### src/rtl/serial_divider.sv
// -----------------------------------------------------------------------------
// serial_divider
//   Bit-serial restoring divider. An accepted Enable latches the operands, one
//   quotient bit is resolved per clock (MSB first), and after WIDTH iterations
//   quotient/remainder are loaded and done is raised. The results and done hold
//   until the next accepted Enable or reset.
//
// Optional feature macro: SERIAL_DIV_DBZ_EN
//   When defined, adds the div_by_zero output: the captured (divisor == 0)
//   flag, visible only while done is high.
//
// Ports
//   clk          in   1      clock, all state changes on rising edge
//   reset        in   1      synchronous, active-high reset
//   Enable       in   1      start request, accepted only in IDLE or DONE
//   dividend     in   WIDTH  unsigned numerator, sampled on accepted Enable
//   divisor      in   WIDTH  unsigned denominator, sampled on accepted Enable
//   quotient     out  WIDTH  registered floor(dividend / divisor)
//   remainder    out  WIDTH  registered dividend - quotient * divisor
//   done         out  1      results valid for the last operation
//   div_by_zero  out  1      (SERIAL_DIV_DBZ_EN only) last divisor was zero
// -----------------------------------------------------------------------------
module serial_divider #(
  parameter int WIDTH = 4
) (
  input  logic             clk,
  input  logic             reset,
  input  logic             Enable,
  input  logic [WIDTH-1:0] dividend,
  input  logic [WIDTH-1:0] divisor,
  output logic [WIDTH-1:0] quotient,
  output logic [WIDTH-1:0] remainder,
  output logic             done
`ifdef SERIAL_DIV_DBZ_EN
  ,
  output logic             div_by_zero
`endif
);

  localparam int CW = $clog2(WIDTH + 1);

  typedef enum logic [1:0] {
    IDLE = 2'd0,
    RUN  = 2'd1,
    DONE = 2'd2
  } state_t;

  state_t           state_r;
  logic [CW-1:0]    count_r;
  logic [WIDTH-1:0] d_r;      // latched divisor
  logic [WIDTH-1:0] q_r;      // working quotient, dividend bits shift out of its top
  // The partial remainder is always < divisor between iterations, so its
  // extra top bit is always 0 once stored; the extra bit only matters in the
  // shifted value and the trial subtraction below.
  logic [WIDTH-1:0] r_r;
`ifdef SERIAL_DIV_DBZ_EN
  logic             dbz_cap_r;
`endif

  logic [WIDTH:0]   shift_r_s;
  logic [WIDTH:0]   trial_s;
  logic [WIDTH-1:0] next_r_s;
  logic [WIDTH-1:0] next_q_s;
  logic             accept_s;
  logic             last_s;

  // One restoring-division iteration on the current working registers.
  always_comb begin
    shift_r_s = {r_r, q_r[WIDTH-1]};
    trial_s   = shift_r_s - {1'b0, d_r};
    // Sign bit of the WIDTH+1 bit trial tells whether the subtract went negative.
    if (trial_s[WIDTH] == 1'b0) begin
      next_r_s = trial_s[WIDTH-1:0];
      next_q_s = {q_r[WIDTH-2:0], 1'b1};
    end else begin
      next_r_s = shift_r_s[WIDTH-1:0];
      next_q_s = {q_r[WIDTH-2:0], 1'b0};
    end
  end

  // Start acceptance (IDLE/DONE only) and final-iteration detect.
  always_comb begin
    accept_s = 1'b0;
    case (state_r)
      IDLE:    accept_s = Enable;
      DONE:    accept_s = Enable;
      RUN:     accept_s = 1'b0;
      default: accept_s = 1'b0;
    endcase
    if (count_r == CW'(WIDTH - 1)) begin
      last_s = 1'b1;
    end else begin
      last_s = 1'b0;
    end
  end

  // Controller and datapath registers, including the registered outputs.
  always_ff @(posedge clk) begin
    if (reset) begin
      state_r   <= IDLE;
      count_r   <= '0;
      d_r       <= '0;
      q_r       <= '0;
      r_r       <= '0;
      quotient  <= '0;
      remainder <= '0;
      done      <= 1'b0;
`ifdef SERIAL_DIV_DBZ_EN
      dbz_cap_r   <= 1'b0;
      div_by_zero <= 1'b0;
`endif
    end else if (accept_s) begin
      state_r <= RUN;
      count_r <= '0;
      d_r     <= divisor;
      q_r     <= dividend;
      r_r     <= '0;
      done    <= 1'b0;
`ifdef SERIAL_DIV_DBZ_EN
      dbz_cap_r   <= (divisor == {WIDTH{1'b0}});
      div_by_zero <= 1'b0;
`endif
    end else if (state_r == RUN) begin
      q_r     <= next_q_s;
      r_r     <= next_r_s;
      count_r <= count_r + CW'(1);
      if (last_s) begin
        state_r   <= DONE;
        quotient  <= next_q_s;
        remainder <= next_r_s;
        done      <= 1'b1;
`ifdef SERIAL_DIV_DBZ_EN
        div_by_zero <= dbz_cap_r;
`endif
      end else begin
        state_r <= RUN;
      end
    end else if (state_r != IDLE && state_r != DONE) begin
      // Unreachable encoding: recover to IDLE.
      state_r <= IDLE;
      done    <= 1'b0;
    end else begin
      state_r <= state_r;
    end
  end

endmodule
### config.mk
export PLATFORM = asap7
export DESIGN_NAME = serial_divider
export DESIGN_NICKNAME = d
export VERILOG_FILES = /design/src/rtl/serial_divider.sv
export SDC_FILE = /design/constraint.sdc
export NUM_CORES = 1
export LEC_CHECK = 0
export BUFFER_PORTS_ARGS = -buffer_cell BUFx2_ASAP7_75t_R
export CAP_MARGIN = 10
export CELL_PAD_IN_SITES_DETAIL_PLACEMENT = 1
export CELL_PAD_IN_SITES_GLOBAL_PLACEMENT = 2
export CORE_MARGIN = 1.5
export CORE_UTILIZATION = 40
export CORNER = WC
export CTS_CLUSTER_SIZE = 40
export DETAILED_ROUTE_END_ITERATION = 10
export PLACE_DENSITY = 0.91
export SYNTH_ARGS = -nofsm -noshare
export SYNTH_HDL_FRONTEND = slang
export SYNTH_SLANG_ARGS = --single-unit
### constraint.sdc
# times in ps, capacitances in fF
create_clock -name clk -period 1350 [get_ports clk]
set_input_delay 135 -clock clk [delete_from_list [all_inputs] [get_ports clk]]
set_output_delay 135 -clock clk [all_outputs]
set_load 0.5 [all_outputs]
== Yosys cells after proc, flatten, opt, wreduce, memory -nomap -nowiden ==
Cells that the tools add are included.

* Input bits: 11
* Memory bits (read-only): 0
* Output and inout port bits: 9
* Word-level logic and storage cells: 40
* Register bits: 26
* Latch bits: 0
* Memories: 0
* Bits in writable memories: 0

* Div/mod/pow operators: 0
* Shifts and indexed selects: 0
* $lt $le $gt $ge: 0
* $add $sub $neg: 2
* Reduce and logical (&&, ||, !) cells: 10
* Equal/unequal tests: 5
* Multiplexer cells: 13
* Bitwise gates (word level): 1
* Multiply operators: 0

{| class="wikitable"
|+ Operator list
! cell !! number
|-
| 4-bit 2-to-1 mux || 3
|-
| 1-bit 2-to-1 mux || 7
|-
| 2-bit 2-to-1 mux || 3
|-
| 2-bit nonzero test || 3
|-
| 5-bit by 4-bit subtractor with 5-bit output || 1
|-
| 2-bit inequality test, second input constant || 2
|-
| 2-bit OR reduction || 2
|-
| 3-bit by 1-bit adder with 3-bit output, second input constant || 1
|-
| 3-bit by 2-bit == test with 1-bit output, second input constant || 1
|-
| 3-bit AND reduction || 1
|-
| 3-bit nonzero test || 1
|-
| 2-bit by 1-bit == test with 1-bit output, second input constant || 1
|-
| 2-bit == test, second input constant || 1
|-
| 2-bit zero test || 1
|-
| 2-bit AND reduction || 1
|-
| 1-bit logical AND || 1
|-
| 1-bit NOT || 1
|}

== Logic depth before layout (Yosys ltp) ==
Gate-level depths: netlist of run 1.

* Depth after elaboration: 5
* Mapped depth: 9
* Gate-level depth less buffers: 9

== Least setup slack after synthesis of run 1 ==
OpenSTA, ideal clock, no wires.

* Path type: register to register
* Start point: register d_r[0]
* End point: register remainder[3]
* Setup time: 8.5 ps
* Data required time: 1341.5 ps
* Slack: 868.3 ps
* Period minus slack after synthesis: 481.7 ps
* Arrival: 473.3 ps
* Buffers on the path: 1
* Stages on the path, launching flop included: 10
* Cells stage by stage: DFFHQNx1 > INVx1 > AND2x2 > FAx1 > FAx1 > XNOR2x2 > XNOR2x2 > OR2x2 > OA211x2 > BUFx2

* Cells in the longest elaborated chain, start to end: 2

{| class="wikitable"
|+ RTL lines
! element !! line !! text
|-
| from (decl) || 50 || <nowiki>logic [WIDTH-1:0] d_r;</nowiki>
|-
| from (signal assigned) || 115 || <nowiki>d_r <= divisor;</nowiki>
|-
| 5-bit by 4-bit subtractor with 5-bit output || 70 || <nowiki>trial_s = shift_r_s - {1'b0, d_r};</nowiki>
|-
| 4-bit 2-to-1 mux || 72 || <nowiki>if (trial_s[WIDTH] == 1'b0) begin</nowiki>
|-
| to (signal assigned) || 130 || <nowiki>remainder <= next_r_s;</nowiki>
|-
| to (decl) || 32 || <nowiki>output logic [WIDTH-1:0] remainder,</nowiki>
|}

Every way passes these cells.
A chain may end at the register's enable or synchronous reset.

== Final worst setup path of run 1 ==
* Start point: register d_r[0]
* End point: register r_r[2]

* Cells in the longest elaborated chain, start to end: 2

{| class="wikitable"
|+ RTL lines
! element !! line !! text
|-
| 5-bit by 4-bit subtractor with 5-bit output || 70 ||
|-
| 4-bit 2-to-1 mux || 72 ||
|-
| to (signal assigned) || 125 || <nowiki>r_r <= next_r_s;</nowiki>
|-
| to (decl) || 55 || <nowiki>logic [WIDTH-1:0] r_r;</nowiki>
|}

Every way passes these cells.

==> results of run 1 <==
through the flow:
step	std cells	hold slack, ps	utilization, %
after global routing	230	82.16	45.53
after detailed placement	226	106.8	44.87
after global placement	226	104.1	44.87
after CTS	230	83.65	45.53
after floorplan	174	102.1	-
final	230	83.85	45.53
where the power goes:
part / switching, uW / total [uW] / internal [uW] / leakage [uW]
registers: 0.901 / 19.8 / 18.9 / 0.0681
clock network: 5.46 / 8.32 / 2.85 / 0.00471
logic: 4.41 / 8.38 / 3.76 / 0.212
total: 10.8 / 36.5 / 25.5 / 0.285
cell usage after synthesis, types with 6 or more instances:
master and number:
OA21x2_ASAP7_75t_R 21, DFFHQNx1_ASAP7_75t_R 26, NAND2x1_ASAP7_75t_R 12, AND2x2_ASAP7_75t_R 8, OA211x2_ASAP7_75t_R 10, OR3x1_ASAP7_75t_R 6
AND3x1_ASAP7_75t_R 8, INVx1_ASAP7_75t_R 23, BUFx2_ASAP7_75t_R 15, NOR2x1_ASAP7_75t_R 8
path summary, 6_finish.rpt:
kind	start	to	slack (ps)
max	d_r[0]	r_r[2]	800
min	reset	state_r[0]	84
max reg2reg	d_r[0]	r_r[2]	800
min reg2reg	count_r[1]	count_r[1]	104
registers in the layout, summed over array words and instances (netlist names):
name	count
count_r	3
r_r	4
q_r	4
d_r	4
done	1
state_r	2
quotient	4
remainder	4
worst register-to-register path: stages (launching register included):
cell and delay (ps):
DFFHQNx1_ASAP7_75t_R 105, INVx1_ASAP7_75t_R 29, AND2x2_ASAP7_75t_R 42, FAx1_ASAP7_75t_R 64, AO21x1_ASAP7_75t_R 47, AOI211x1_ASAP7_75t_R 121
OA211x2_ASAP7_75t_R 99, AO221x1_ASAP7_75t_R 49
kinds of logic after synthesis:
kind of cell | after synthesis
AOI/OAI and AO/OA | 46
xor gates and xnor gates | 2
adders and majority gates | 3
buffers and inverters | 44
DFF | 26
and+or+nand+nor | 53
final cells by class:
type / count / area, sq um
Timing Repair Buffer: 19 / 1.385
Clock buffer: 4 / 0.3353
Tap cell: 52 / 1.516
Inverter: 25 / 1.166
Fill cell: 343 / 27.88
Multi-Input combinational cell: 104 / 11.31
Sequential cell: 26 / 7.582
layer usage:
| metal | vias to the layer above | wire length [microns] | global-route usage [%] |
|---|---|---|---|
| M7 | - | 0 | 0 |
| M6 | 0 | 0 | 0 |
| M5 | 0 | 7 | 0.8462 |
| M4 | 12 | 20 | 1.600 |
| M3 | 46 | 188 | 8.982 |
| M2 | 777 | 171 | 10.10 |
| M1 | 584 | - | - |
==> results.txt, run 1 <==
The shortest clock period the worst path allows after layout works out to 550.4 ps. Once the clock tree was built, the setup fixing pass inserted 0 buffers. The delay of the slowest cell on the worst path is 121 ps, and the final worst-path setup slack is 799.6 ps.

The tools report the number of search-and-repair iterations in the first detailed-routing pass as 3. The worst hold-check path type was in2reg. Total number of yosys warnings: 1. The tools report the layout net count as 192. The share of the synthesized netlist area taken by xor and xnor gates is 1.487%. Count of cell instances traversed by the critical path: 7.

Summing the areas of all fa, ha and maj instances in the mapped netlist gives 2.502% of the synthesized area. Across all layers, the routed design uses 1419 vias. The worst-margin pin slew was 265.6 ps. Total clock buffers created by CTS: 3. The tools report the launching element type of the critical path as a flop. The count of hold buffers inserted by post-cts repair is 0.

The number of max-slew violations in the final report is 0. The tools report the global-route wire length before repair as 648 microns. The number of buffer cells added on primary ports was 19; the layout overhead on the synthesized area was 8.045%.

The number of vias per cell after detailed routing works out to 6.170. At the end of routability-driven placement, the weighted congestion stood at 0.4923. Share of synthesized area occupied by flip-flops and latches: 35.16%. The logs give 0 for the post-cts gate resize count and 0 for the post-route antenna net violation count.

The worst setup path is captured at a flop. The top cell type by area accounts for 35.16% of the synthesized area. After routing, the total negative slack on setup checks comes to 0 ps. The largest individual stage delay along the critical path comes from the cell AOI211x1_ASAP7_75t_R.

Area of the die: 107.0 sq um. For the worst-skew pair, the clock arrives at the later sink with an insertion delay of 76 ps. Walking the worst path, the cells encountered are INVx1 -> AND2x2 -> FAx1 -> AO21x1 -> AOI211x1 -> OA211x2 -> AO221x1.

The average instance in the mapped netlist occupies 0.1239 sq um. Counting every sink on the clock net gives 26. Of the total synthesized cell area, the portion taken by AND, OR, NAND and NOR gates is 22.99%.

The worst hold path was traced through 2 stages. In the global route stage, overall resource usage came out at 4.465%. After clock tree synthesis, the clock-pin slew on the worst setup and hold paths is 69 ps.

The run gives 42.14% as the starting density of the core. Global routing finished with a remaining overflow of 0. The run gives 51.18 sq um as the core area. The most common cell after layout, fill and taps aside was DFFHQNx1_ASAP7_75t_R. The synthesized netlist devotes 25.49% of its cell area to compound gates.

For this design the top-level I/O count stands at 20. Once layout is done, the placed cells without fillers occupy 23.30 sq um. The logs give 174 for the number of standard cells after synthesis and 807.8 ps for the worst slack after detailed placement. For this run, asynchronously set or reset flops after synthesis account for 0%. After floorplanning, the core was divided into 26 placement rows. The wire-length estimate of the detail-placed layout is 293.2 microns. In the layout the commonest cells are 26 x DFFHQNx1_ASAP7_75t_R, 23 x INVx1_ASAP7_75t_R, 22 x BUFx2_ASAP7_75t_R. The critical path is of the reg2reg type. The standard cell area after detailed placement came out at 22.96 sq um. The cell class contributing the biggest share of worst-path delay was compound AO/OA/AOI/OAI gates. Most instantiated flip-flop cell in the synthesis netlist: DFFHQNx1_ASAP7_75t_R. For the total DRC errors in the routed layout, the log shows 0. Setup violations remaining at the end of the flow were counted as 0.

TritonCTS built the clock tree. The die outline width was 10.34 microns. The sum of buffers and inverters on the critical path was 1; the post-route total power was 36.55 uW. After layout, the worst path uses 40.77% of the clock period. The max-slew headroom at the worst pin came out at 16.99%.

Cell type contributing the most total cell area after synthesis: DFFHQNx1_ASAP7_75t_R. The power density of the placed cells is 1569 nW/um^2. Setup repair after global routing left no endpoint under its margin. The flow ran to the end, and the final reports show no timing, DRC or antenna violations. Counting flops and latches in the post-synthesis netlist gives 26.

On the final layout, the worst clock skew is 6.961 ps. For the count of final hold-check violations, the log shows 0. The tools report the peak clock frequency supported by timing as 1817 MHz. The detailed router finished its first iteration with 21 violations. The final routed wire length divided by cell count works out to 1.687 microns. The number of global-route vias before repair is 1404, and the vertical die dimension is 10.34 microns. No sink is reached through more buffers than the 2 on the longest clock path. The layout cell share with drive strength beyond 1 was 41.01%.

The worst register-to-register path has a depth of 7. The tools report the number of antenna diodes as 0. In this run the worst path has a maximum fanout of 14.

By area the synthesized netlist is led by DFFHQNx1_ASAP7_75t_R 35%, OA21x2_ASAP7_75t_R 9.9%, OA211x2_ASAP7_75t_R 5.4%. After synthesis the cells add up to 21.56 sq um. Counting every net in the synthesized netlist gives 187. The tools report the leakage power total as 0.2849 uW.

The main combinational cell family by area after synthesis was compound AO/OA/AOI/OAI gates. For this block, the routed nets add up to 388 microns of wire. The run gives 1 as the deepest level of the CTS H-tree.

Counting distinct cell types in the post-synthesis netlist gives 31. The run gives 630 ps as the data arrival at the endpoint of the critical path. The maximum number of pins on one net before global-route repair was 17. The endpoint required time on the critical path is 1429 ps. The cell sitting at the root of the clock tree is a BUFx2_ASAP7_75t_R.

VDD sags by at most 0.0003924 V. The max-capacitance violation count was 0.
No activity file was read; power rests on OpenSTA's default activity.
==> run 2, diff against run 1 <==
--- a/config.mk
+++ b/config.mk
@@ -10,11 +10,11 @@
 export CELL_PAD_IN_SITES_DETAIL_PLACEMENT = 1
 export CELL_PAD_IN_SITES_GLOBAL_PLACEMENT = 2
 export CORE_MARGIN = 1.5
-export CORE_UTILIZATION = 40
+export CORE_UTILIZATION = 34
 export CORNER = WC
 export CTS_CLUSTER_SIZE = 40
 export DETAILED_ROUTE_END_ITERATION = 10
-export PLACE_DENSITY = 0.91
+export PLACE_DENSITY = 0.83
 export SYNTH_ARGS = -nofsm -noshare
 export SYNTH_HDL_FRONTEND = slang
 export SYNTH_SLANG_ARGS = --single-unit
==> constraint.sdc (replaced) <==
# times in ps, capacitances in fF
create_clock -name clk -period 470 [get_ports clk]
set_input_delay 47 -clock clk [delete_from_list [all_inputs] [get_ports clk]]
set_output_delay 47 -clock clk [all_outputs]
set_load 0.5 [all_outputs]
==> run 2 against run 1 <==
Effect of this change: global-route usage barely moved; design area up 4.4%; cell count grew 7.4%; non-clock buffer count up 11; routed wire length grew 12%; first-iteration DRC count rose by 4.8%; clock power rose to 2.7 times the previous value; combinational power rose to 3.1 times the previous value; critical endpoint is now r_r[3]; largest cell class unchanged.
==> results.txt, run 2 (same netlist as run 1, synthesis figures left out) <==
The flow ran to the end, and the final reports show no timing, DRC or antenna violations. In this run the top signal layer used is M5. Overall power consumption after layout is estimated at 105.2 uW.

Launching element type of the critical path: a flop. Setup violations remaining at the end of the flow were counted as 0. Of all nets on the critical path, the largest fanout is 3.

After clock tree synthesis, the clock-pin slew on the worst setup and hold paths is 73 ps. The worst-margin pin slew came out at 165.5 ps. The number of antenna diodes in the final layout is 0.

The floorplan step defined a core boundary enclosing 62.15 sq um. In this run the most critical hold path is launched from divisor[3]. The startpoint identified for the worst register-to-register timing path is d_r[0].

The logs give 0.4968 for the routability congestion estimate and 2156 MHz for the peak clock frequency supported by timing. The total DRC errors in the routed layout was 0. The HPWL after detailed placement is 326.5 microns. The first TritonRoute pass finished after 3 iterations. Once routing completed, OpenROAD measured the worst setup slack at 6.138 ps.

The logs give 3 for the total clock buffers created by CTS and 22 for the iteration-0 DRC count of the detailed router. For the final database, setup skew stands at 8.367 ps. Count of final hold-check violations: 0. The initial utilization of the core area, before any placement, comes to 34.69%.

The count of cells in the finished layout, fillers not included, comes to 247. Wire segments on M4 add up to 17 microns in the final route. In the layout the commonest cells are 31 x BUFx2_ASAP7_75t_R, 26 x DFFHQNx1_ASAP7_75t_R, 23 x INVx1_ASAP7_75t_R. Entering global routing, the biggest net connects 16 pins. The tools report the global-route wire length before repair as 704 microns. For the total length of routed wires, the log shows 436 microns.

Detailed routing placed a total of 225 microns of wire on M3. After layout, the worst path uses 98.69% of the clock period. Across every metal layer, demand over resource in global routing totals 4.452%.

The run gives 0 as the number of max-slew violations in the final report. Data arrival at the endpoint of the critical path: 520 ps. The critical path start-end classification was reg2reg.

Leaving out fill and tap cells, the most frequent cell in the layout is BUFx2_ASAP7_75t_R. The detail route stage leaves a number of antenna-violating nets equal to 0. For this design, the sink count on the clock tree is 26. The largest individual stage delay along the critical path comes from the cell DFFHQNx1_ASAP7_75t_R. The number of cell rows came out at 29. Global routing finished with a remaining overflow of 0. For the number of global-route vias before repair, the log shows 1520. The die covers 120.2 sq um.

In the final layout, the share of cells above drive strength 1 is 44.44%. Summed over all cells, the static leakage comes to 0.3028 uW. From left edge to right edge, the die measures 10.96 microns.

For hold timing, the worst endpoint is d_r[3]. Once layout is done, the placed cells without fillers occupy 24.32 sq um. Subtracting the final worst setup slack from the clock period gives 463.9 ps. The final routed wire length divided by cell count was 1.765 microns.

In the final timing run, aggregate negative setup slack is 0 ps. The worst slack after detailed placement is 13.79 ps. Clock tree synthesis selected as its root buffer the cell BUFx2_ASAP7_75t_R. Once placement completed, the tool counted placed cells totaling 239. 20 I/O pins were placed. The clock passes through at most 2 buffers. For the max-slew headroom at the worst pin, the log shows 48.28%. The max-capacitance violation count came out at 0. The final layout contains 203 nets. Using the TritonRoute via totals, the vias-per-cell ratio works out to 6.085. The critical path goes through INVx1 -> AND2x2 -> FAx1 -> FAx1 -> XNOR2x2 -> XNOR2x2 -> NOR2x1 -> OAI21x1 -> AND3x1. At the later pin of the worst-skew pair, clock insertion delay measures 77 ps. At the worst endpoint, the required time is 527 ps.

The worst reg2reg path endpoint was r_r[3]. For the via total after detailed routing, the log shows 1503. The number of cells traversed by the worst hold path is 2, and the power density of the placed cells is 4324 nW/um^2.

During placement, the flow inserted port buffers numbering 19. After detailed routing, the wire length on M2 is 182 microns. Setup repair after global routing could not meet its margin everywhere.

The deepest level of the CTS H-tree is 1. The tightest min-delay check is of the in2reg type. STA classifies the critical path endpoint as a flop. Layout overhead on the synthesized area: 12.78%. The logic depth of the worst register-to-register path works out to 9. The tools report the standard cell area after detailed placement as 23.72 sq um.

TritonCTS built the clock tree. The vertical die dimension works out to 10.96 microns. For the maximum VDD drop, the log shows 0.0009558 V.

In this design, the stage delay of the slowest critical-path cell is 95 ps. The run gives 6 ps as the slack of the worst reg-to-reg path.
## run 2: changes by cell type in the layout (fill, tap and decap cells not counted), sizes merged
| cell | change |
|---|---|
| BUF | +10 |
| INV | +1 |
## run 2: where the power goes
part | switching [uW] | total, uW | internal (uW)
Sequential | 2.44 | 56.7 | 54.2
Combinational | 13.6 | 26.3 | 12.5
Clock | 16.2 | 22.2 | 5.99
## run 2: critical path, delay by kind of cell, from the launching register on
family / cells / cell delay (ps)
fa+ha+maj: 2 / 100
xor+xnor: 2 / 113
buf+inv: 1 / 23
simple gates: 3 / 95
flops: 1 / 95
compound gates: 1 / 18
## run 2: repair_timing
action | in CTS | in global routing
hold buffers | 1 | 1
hold endpoints to repair | 1 | 1
setup buffers | 0 | 2
gates resized for setup | 0 | 0
setup endpoints to repair | 0 | 4
## run 2: layer usage
layer	GRT usage, %	vias to the layer above
M1	-	606
M3	9.642	52
M2	9.417	830
M6	0	0
M7	0	-
M5	1.298	0
M4	0.9584	15
## run 2: cell type report
type                            count  area [sq um]
Tap cell                           58         1.691
Inverter                           25         1.166
Timing Repair Buffer               30         2.274
Clock buffer                        3        0.2187
Multi-Input combinational cell    104         11.31
Fill cell                         395         37.84
Sequential cell                    26         7.582
Clock inverter                      1       0.07290
## run 2: how the worst max path moves through the flow
stage	from	to	slack [ps]	cells past startpoint
finish	d_r[0]	r_r[3]	6	9
global route	d_r[0]	r_r[3]	-13	9
CTS	d_r[0]	r_r[3]	3	9
detailed placement	d_r[0]	r_r[2]	14	7
global placement	d_r[0]	r_r[3]	23	9
floorplan	d_r[0]	remainder[3]	-12	9
## run 2: through the flow
step,hold slack [ps],util [%]
floorplan,81.13,-
global placement,93.13,38.17
detailed placement,94.24,38.17
CTS,4.533,38.75
global route,1.478,39.13
finish,7.663,39.13
==> run 3, diff against run 2 <==
--- a/config.mk
+++ b/config.mk
@@ -15,6 +15,7 @@
 export CTS_CLUSTER_SIZE = 40
 export DETAILED_ROUTE_END_ITERATION = 10
 export PLACE_DENSITY = 0.83
+export REMOVE_ABC_BUFFERS = 1
 export SYNTH_ARGS = -nofsm -noshare
 export SYNTH_HDL_FRONTEND = slang
 export SYNTH_SLANG_ARGS = --single-unit
==> run 3 against run 2 <==
Effect of this change: critical path depth unchanged; critical endpoint unchanged; setup slack better by 6.9 ps; largest cell class unchanged; sequential share of layout area decreased by 0.19 points; via count decreased by 1.1%; largest power group unchanged; cell count grew 0.81%; utilization increased by 0.23 points; global-route usage is 0.12 points lower; combinational power about the same; design area increased by 0.60%; sequential power about the same; first-iteration DRC count is 68% higher; hold slack lost 4.2 ps.
==> results.txt, run 3 (same netlist as run 1, synthesis figures left out) <==
For the clock latency reported for the late side of the worst-skew pair, the log shows 79 ps. In this design, the stage delay of the slowest critical-path cell is 96 ps. CTS saw 26 sinks. Once routing completed, OpenROAD measured the worst setup slack at 13.03 ps. In the global route stage, overall resource usage came out at 4.335%. The run gives 51.96% as the max-slew headroom at the worst pin. In the routed design, unresolved DRC markers number 0. For the number of antenna diodes, the log shows 0.

The flow ran to the end, and the final reports show no timing, DRC or antenna violations. The critical path start-end classification was reg2reg. For the number of fill cells, the log shows 378. After the flow finishes, the layout carries non-filler instances totaling 249.

The worst hold path terminates at d_r[3]. Leaving out fill and tap cells, the most frequent cell in the layout is BUFx2_ASAP7_75t_R. The final routed wire length divided by cell count is 1.659 microns, and the M2 wire length is 177 microns. The run gives 2 as the clock tree buffer depth. The peak clock frequency supported by timing is 2188 MHz. The worst-margin pin slew is 153.7 ps, and the maximum VDD drop is 0.001213 V. The number of global-route vias before repair was 1506; the endpoint required time on the critical path was 536 ps. The vertical die dimension was 10.96 microns; the M4 wirelength from detailed routing was 15 microns. Summed over all nets, the half-perimeter wirelength after detailed placement is 311.5 microns.

The run gives 0.3051 uW as the leakage power total. The tightest min-delay check is of the in2reg type. In the layout the commonest cells are 33 x BUFx2_ASAP7_75t_R, 26 x DFFHQNx1_ASAP7_75t_R, 23 x INVx1_ASAP7_75t_R. The first detailed-routing pass ran for 2 iterations. The first global-routing pass estimated 687 microns of wire.

The tree is rooted in a BUFx2_ASAP7_75t_R. The end-of-flow core utilization was 39.36%. The net count of the finished layout is 205.

Entering global routing, the biggest net connects 16 pins. The worst reg2reg path endpoint is r_r[3]. For this design the ratio of total power to cell area is 4315 nW/um^2. Final hold analysis gives a worst-case slack of 3.429 ps. The shortest clock period the worst path allows after layout works out to 457.0 ps.

Once the clock tree was built, the resizer swapped 0 gates to a different size. The number of cell rows is 29. TritonCTS built the clock tree.

Across the routed clock network, the largest skew measured is 8.651 ps. Of the cells placed in the final design, the portion with a size suffix greater than 1 is 45.03%. STA puts the critical path data arrival time at 523 ps. Clock-pin slew was measured on the worst setup and hold paths at 74 ps. Critical register-to-register path startpoint: d_r[0]. After floorplanning, the core was sized to cover 62.15 sq um. The number of top-level design ports was 20. The routability congestion estimate came out at 0.5074.

The startpoint identified for the worst hold timing path is divisor[3]. The run gives 3 as the total clock buffers created by CTS. The run gives 0 as the number of max-slew violations in the final report. The starting density of the core was 34.69%. The number of vias per cell after detailed routing was 5.968. The slowest cell on the critical path was DFFHQNx1_ASAP7_75t_R. After detailed routing, the total wire length is 413 microns. The detailed router finished its first iteration with 37 violations. For this run the aggregate overflow at the end of global routing stands at 0. Input and output buffers added on the ports amount to 19.

In this run the remaining antenna-violating nets after routing total 0. Walking the worst path, the cells encountered are INVx1 -> AND2x2 -> FAx1 -> FAx1 -> XNOR2x2 -> XNOR2x2 -> NOR2x1 -> OAI21x1 -> AND3x1. The layout overhead on the synthesized area came out at 13.45%. Setup repair after global routing could not meet its margin everywhere. The die outline width is 10.96 microns. The logs give 0 for the count of final hold-check violations and 13 ps for the slack of the worst reg-to-reg path. The routed layout has 1486 vias.

The design draws 105.6 uW. Before CTS, the worst setup slack after placement is 5.632 ps. Setup violations remaining at the end of the flow were counted as 0. The number of placed instances, taps included, is 240.

The worst hold path was traced through 2 stages. The fraction of the cycle the final worst path needs was 97.23%; the area of the die was 120.2 sq um. After detailed routing, the M3 layer carries 205 microns of wire. STA classifies the critical path endpoint as a flop. The run gives 0 as the max-capacitance violation count. The number of cells on the worst reg-to-reg path is 9. The highest net fanout along the worst path came out at 3. The deepest level of the CTS H-tree was 1. The worst setup path is launched from a flop.
-- run 3: cell count changes in the layout (fill, tap and decap cells not counted) --
cell | before | now
BUFx2_ASAP7_75t_R | 31 | 33
-- run 3: per-layer routing --
metal | part of all wire, % | track usage [%]
M7 | 0 | 0
M4 | 3.6 | 0.9914
M3 | 50 | 9.089
M6 | 0 | 0
M5 | 3.4 | 1.742
M2 | 43 | 9.046
-- run 3: repair_timing --
| item | CTS | global route |
|---|---|---|
| setup buffers | 0 | 2 |
| endpoints found under the hold margin | 1 | 2 |
| endpoints found under the setup margin | 0 | 3 |
| hold buffers | 1 | 2 |
-- run 3: final cells by class --
class	instances	area, sq um	share of cell area (%)
Multi-Input combinational cell	104	11.31	46.25
Sequential cell	26	7.582	30.99
Timing Repair Buffer	32	2.420	9.893
Tap cell	58	1.691	6.913
Inverter	25	1.166	4.768
Clock buffer	3	0.2187	0.8939
Clock inverter	1	0.07290	0.2980
-- run 3: how the worst max path moves through the flow --
stage	startpoint	to	cells past startpoint
after floorplan	d_r[0]	r_r[2]	7
after global placement	d_r[0]	r_r[2]	7
after detailed placement	d_r[0]	r_r[2]	7
after CTS	d_r[0]	r_r[2]	7
after global routing	d_r[0]	r_r[3]	9
final	d_r[0]	r_r[3]	9
-- run 3: power breakdown --
part | switching (uW) | total, uW | internal [uW] | leakage (uW)
logic | 13.6 | 26.4 | 12.6 | 0.233
registers | 2.34 | 56.6 | 54.2 | 0.0681
clock network | 16.5 | 22.6 | 6.01 | 0.00389
total | 32.4 | 106 | 72.8 | 0.305
-- run 3: metrics by stage --
step | instance area, sq um | setup TNS [ps]
CTS | 24.16 | 0
detailed placement | 23.79 | 0
global placement | 23.79 | 0
finish | 24.47 | 0
floorplan | 20.06 | -156.5
global route | 24.47 | -5.289
-- run 3: worst max-delay path, delay by kind of cell, from the launching register on --
| family | cells | cell delay (ps) |
|---|---|---|
| compound gates | 1 | 19 |
| xor+xnor | 2 | 112 |
| fa+ha+maj | 2 | 98 |
| buf+inv | 1 | 23 |
| flops | 1 | 96 |
| simple gates | 3 | 96 |
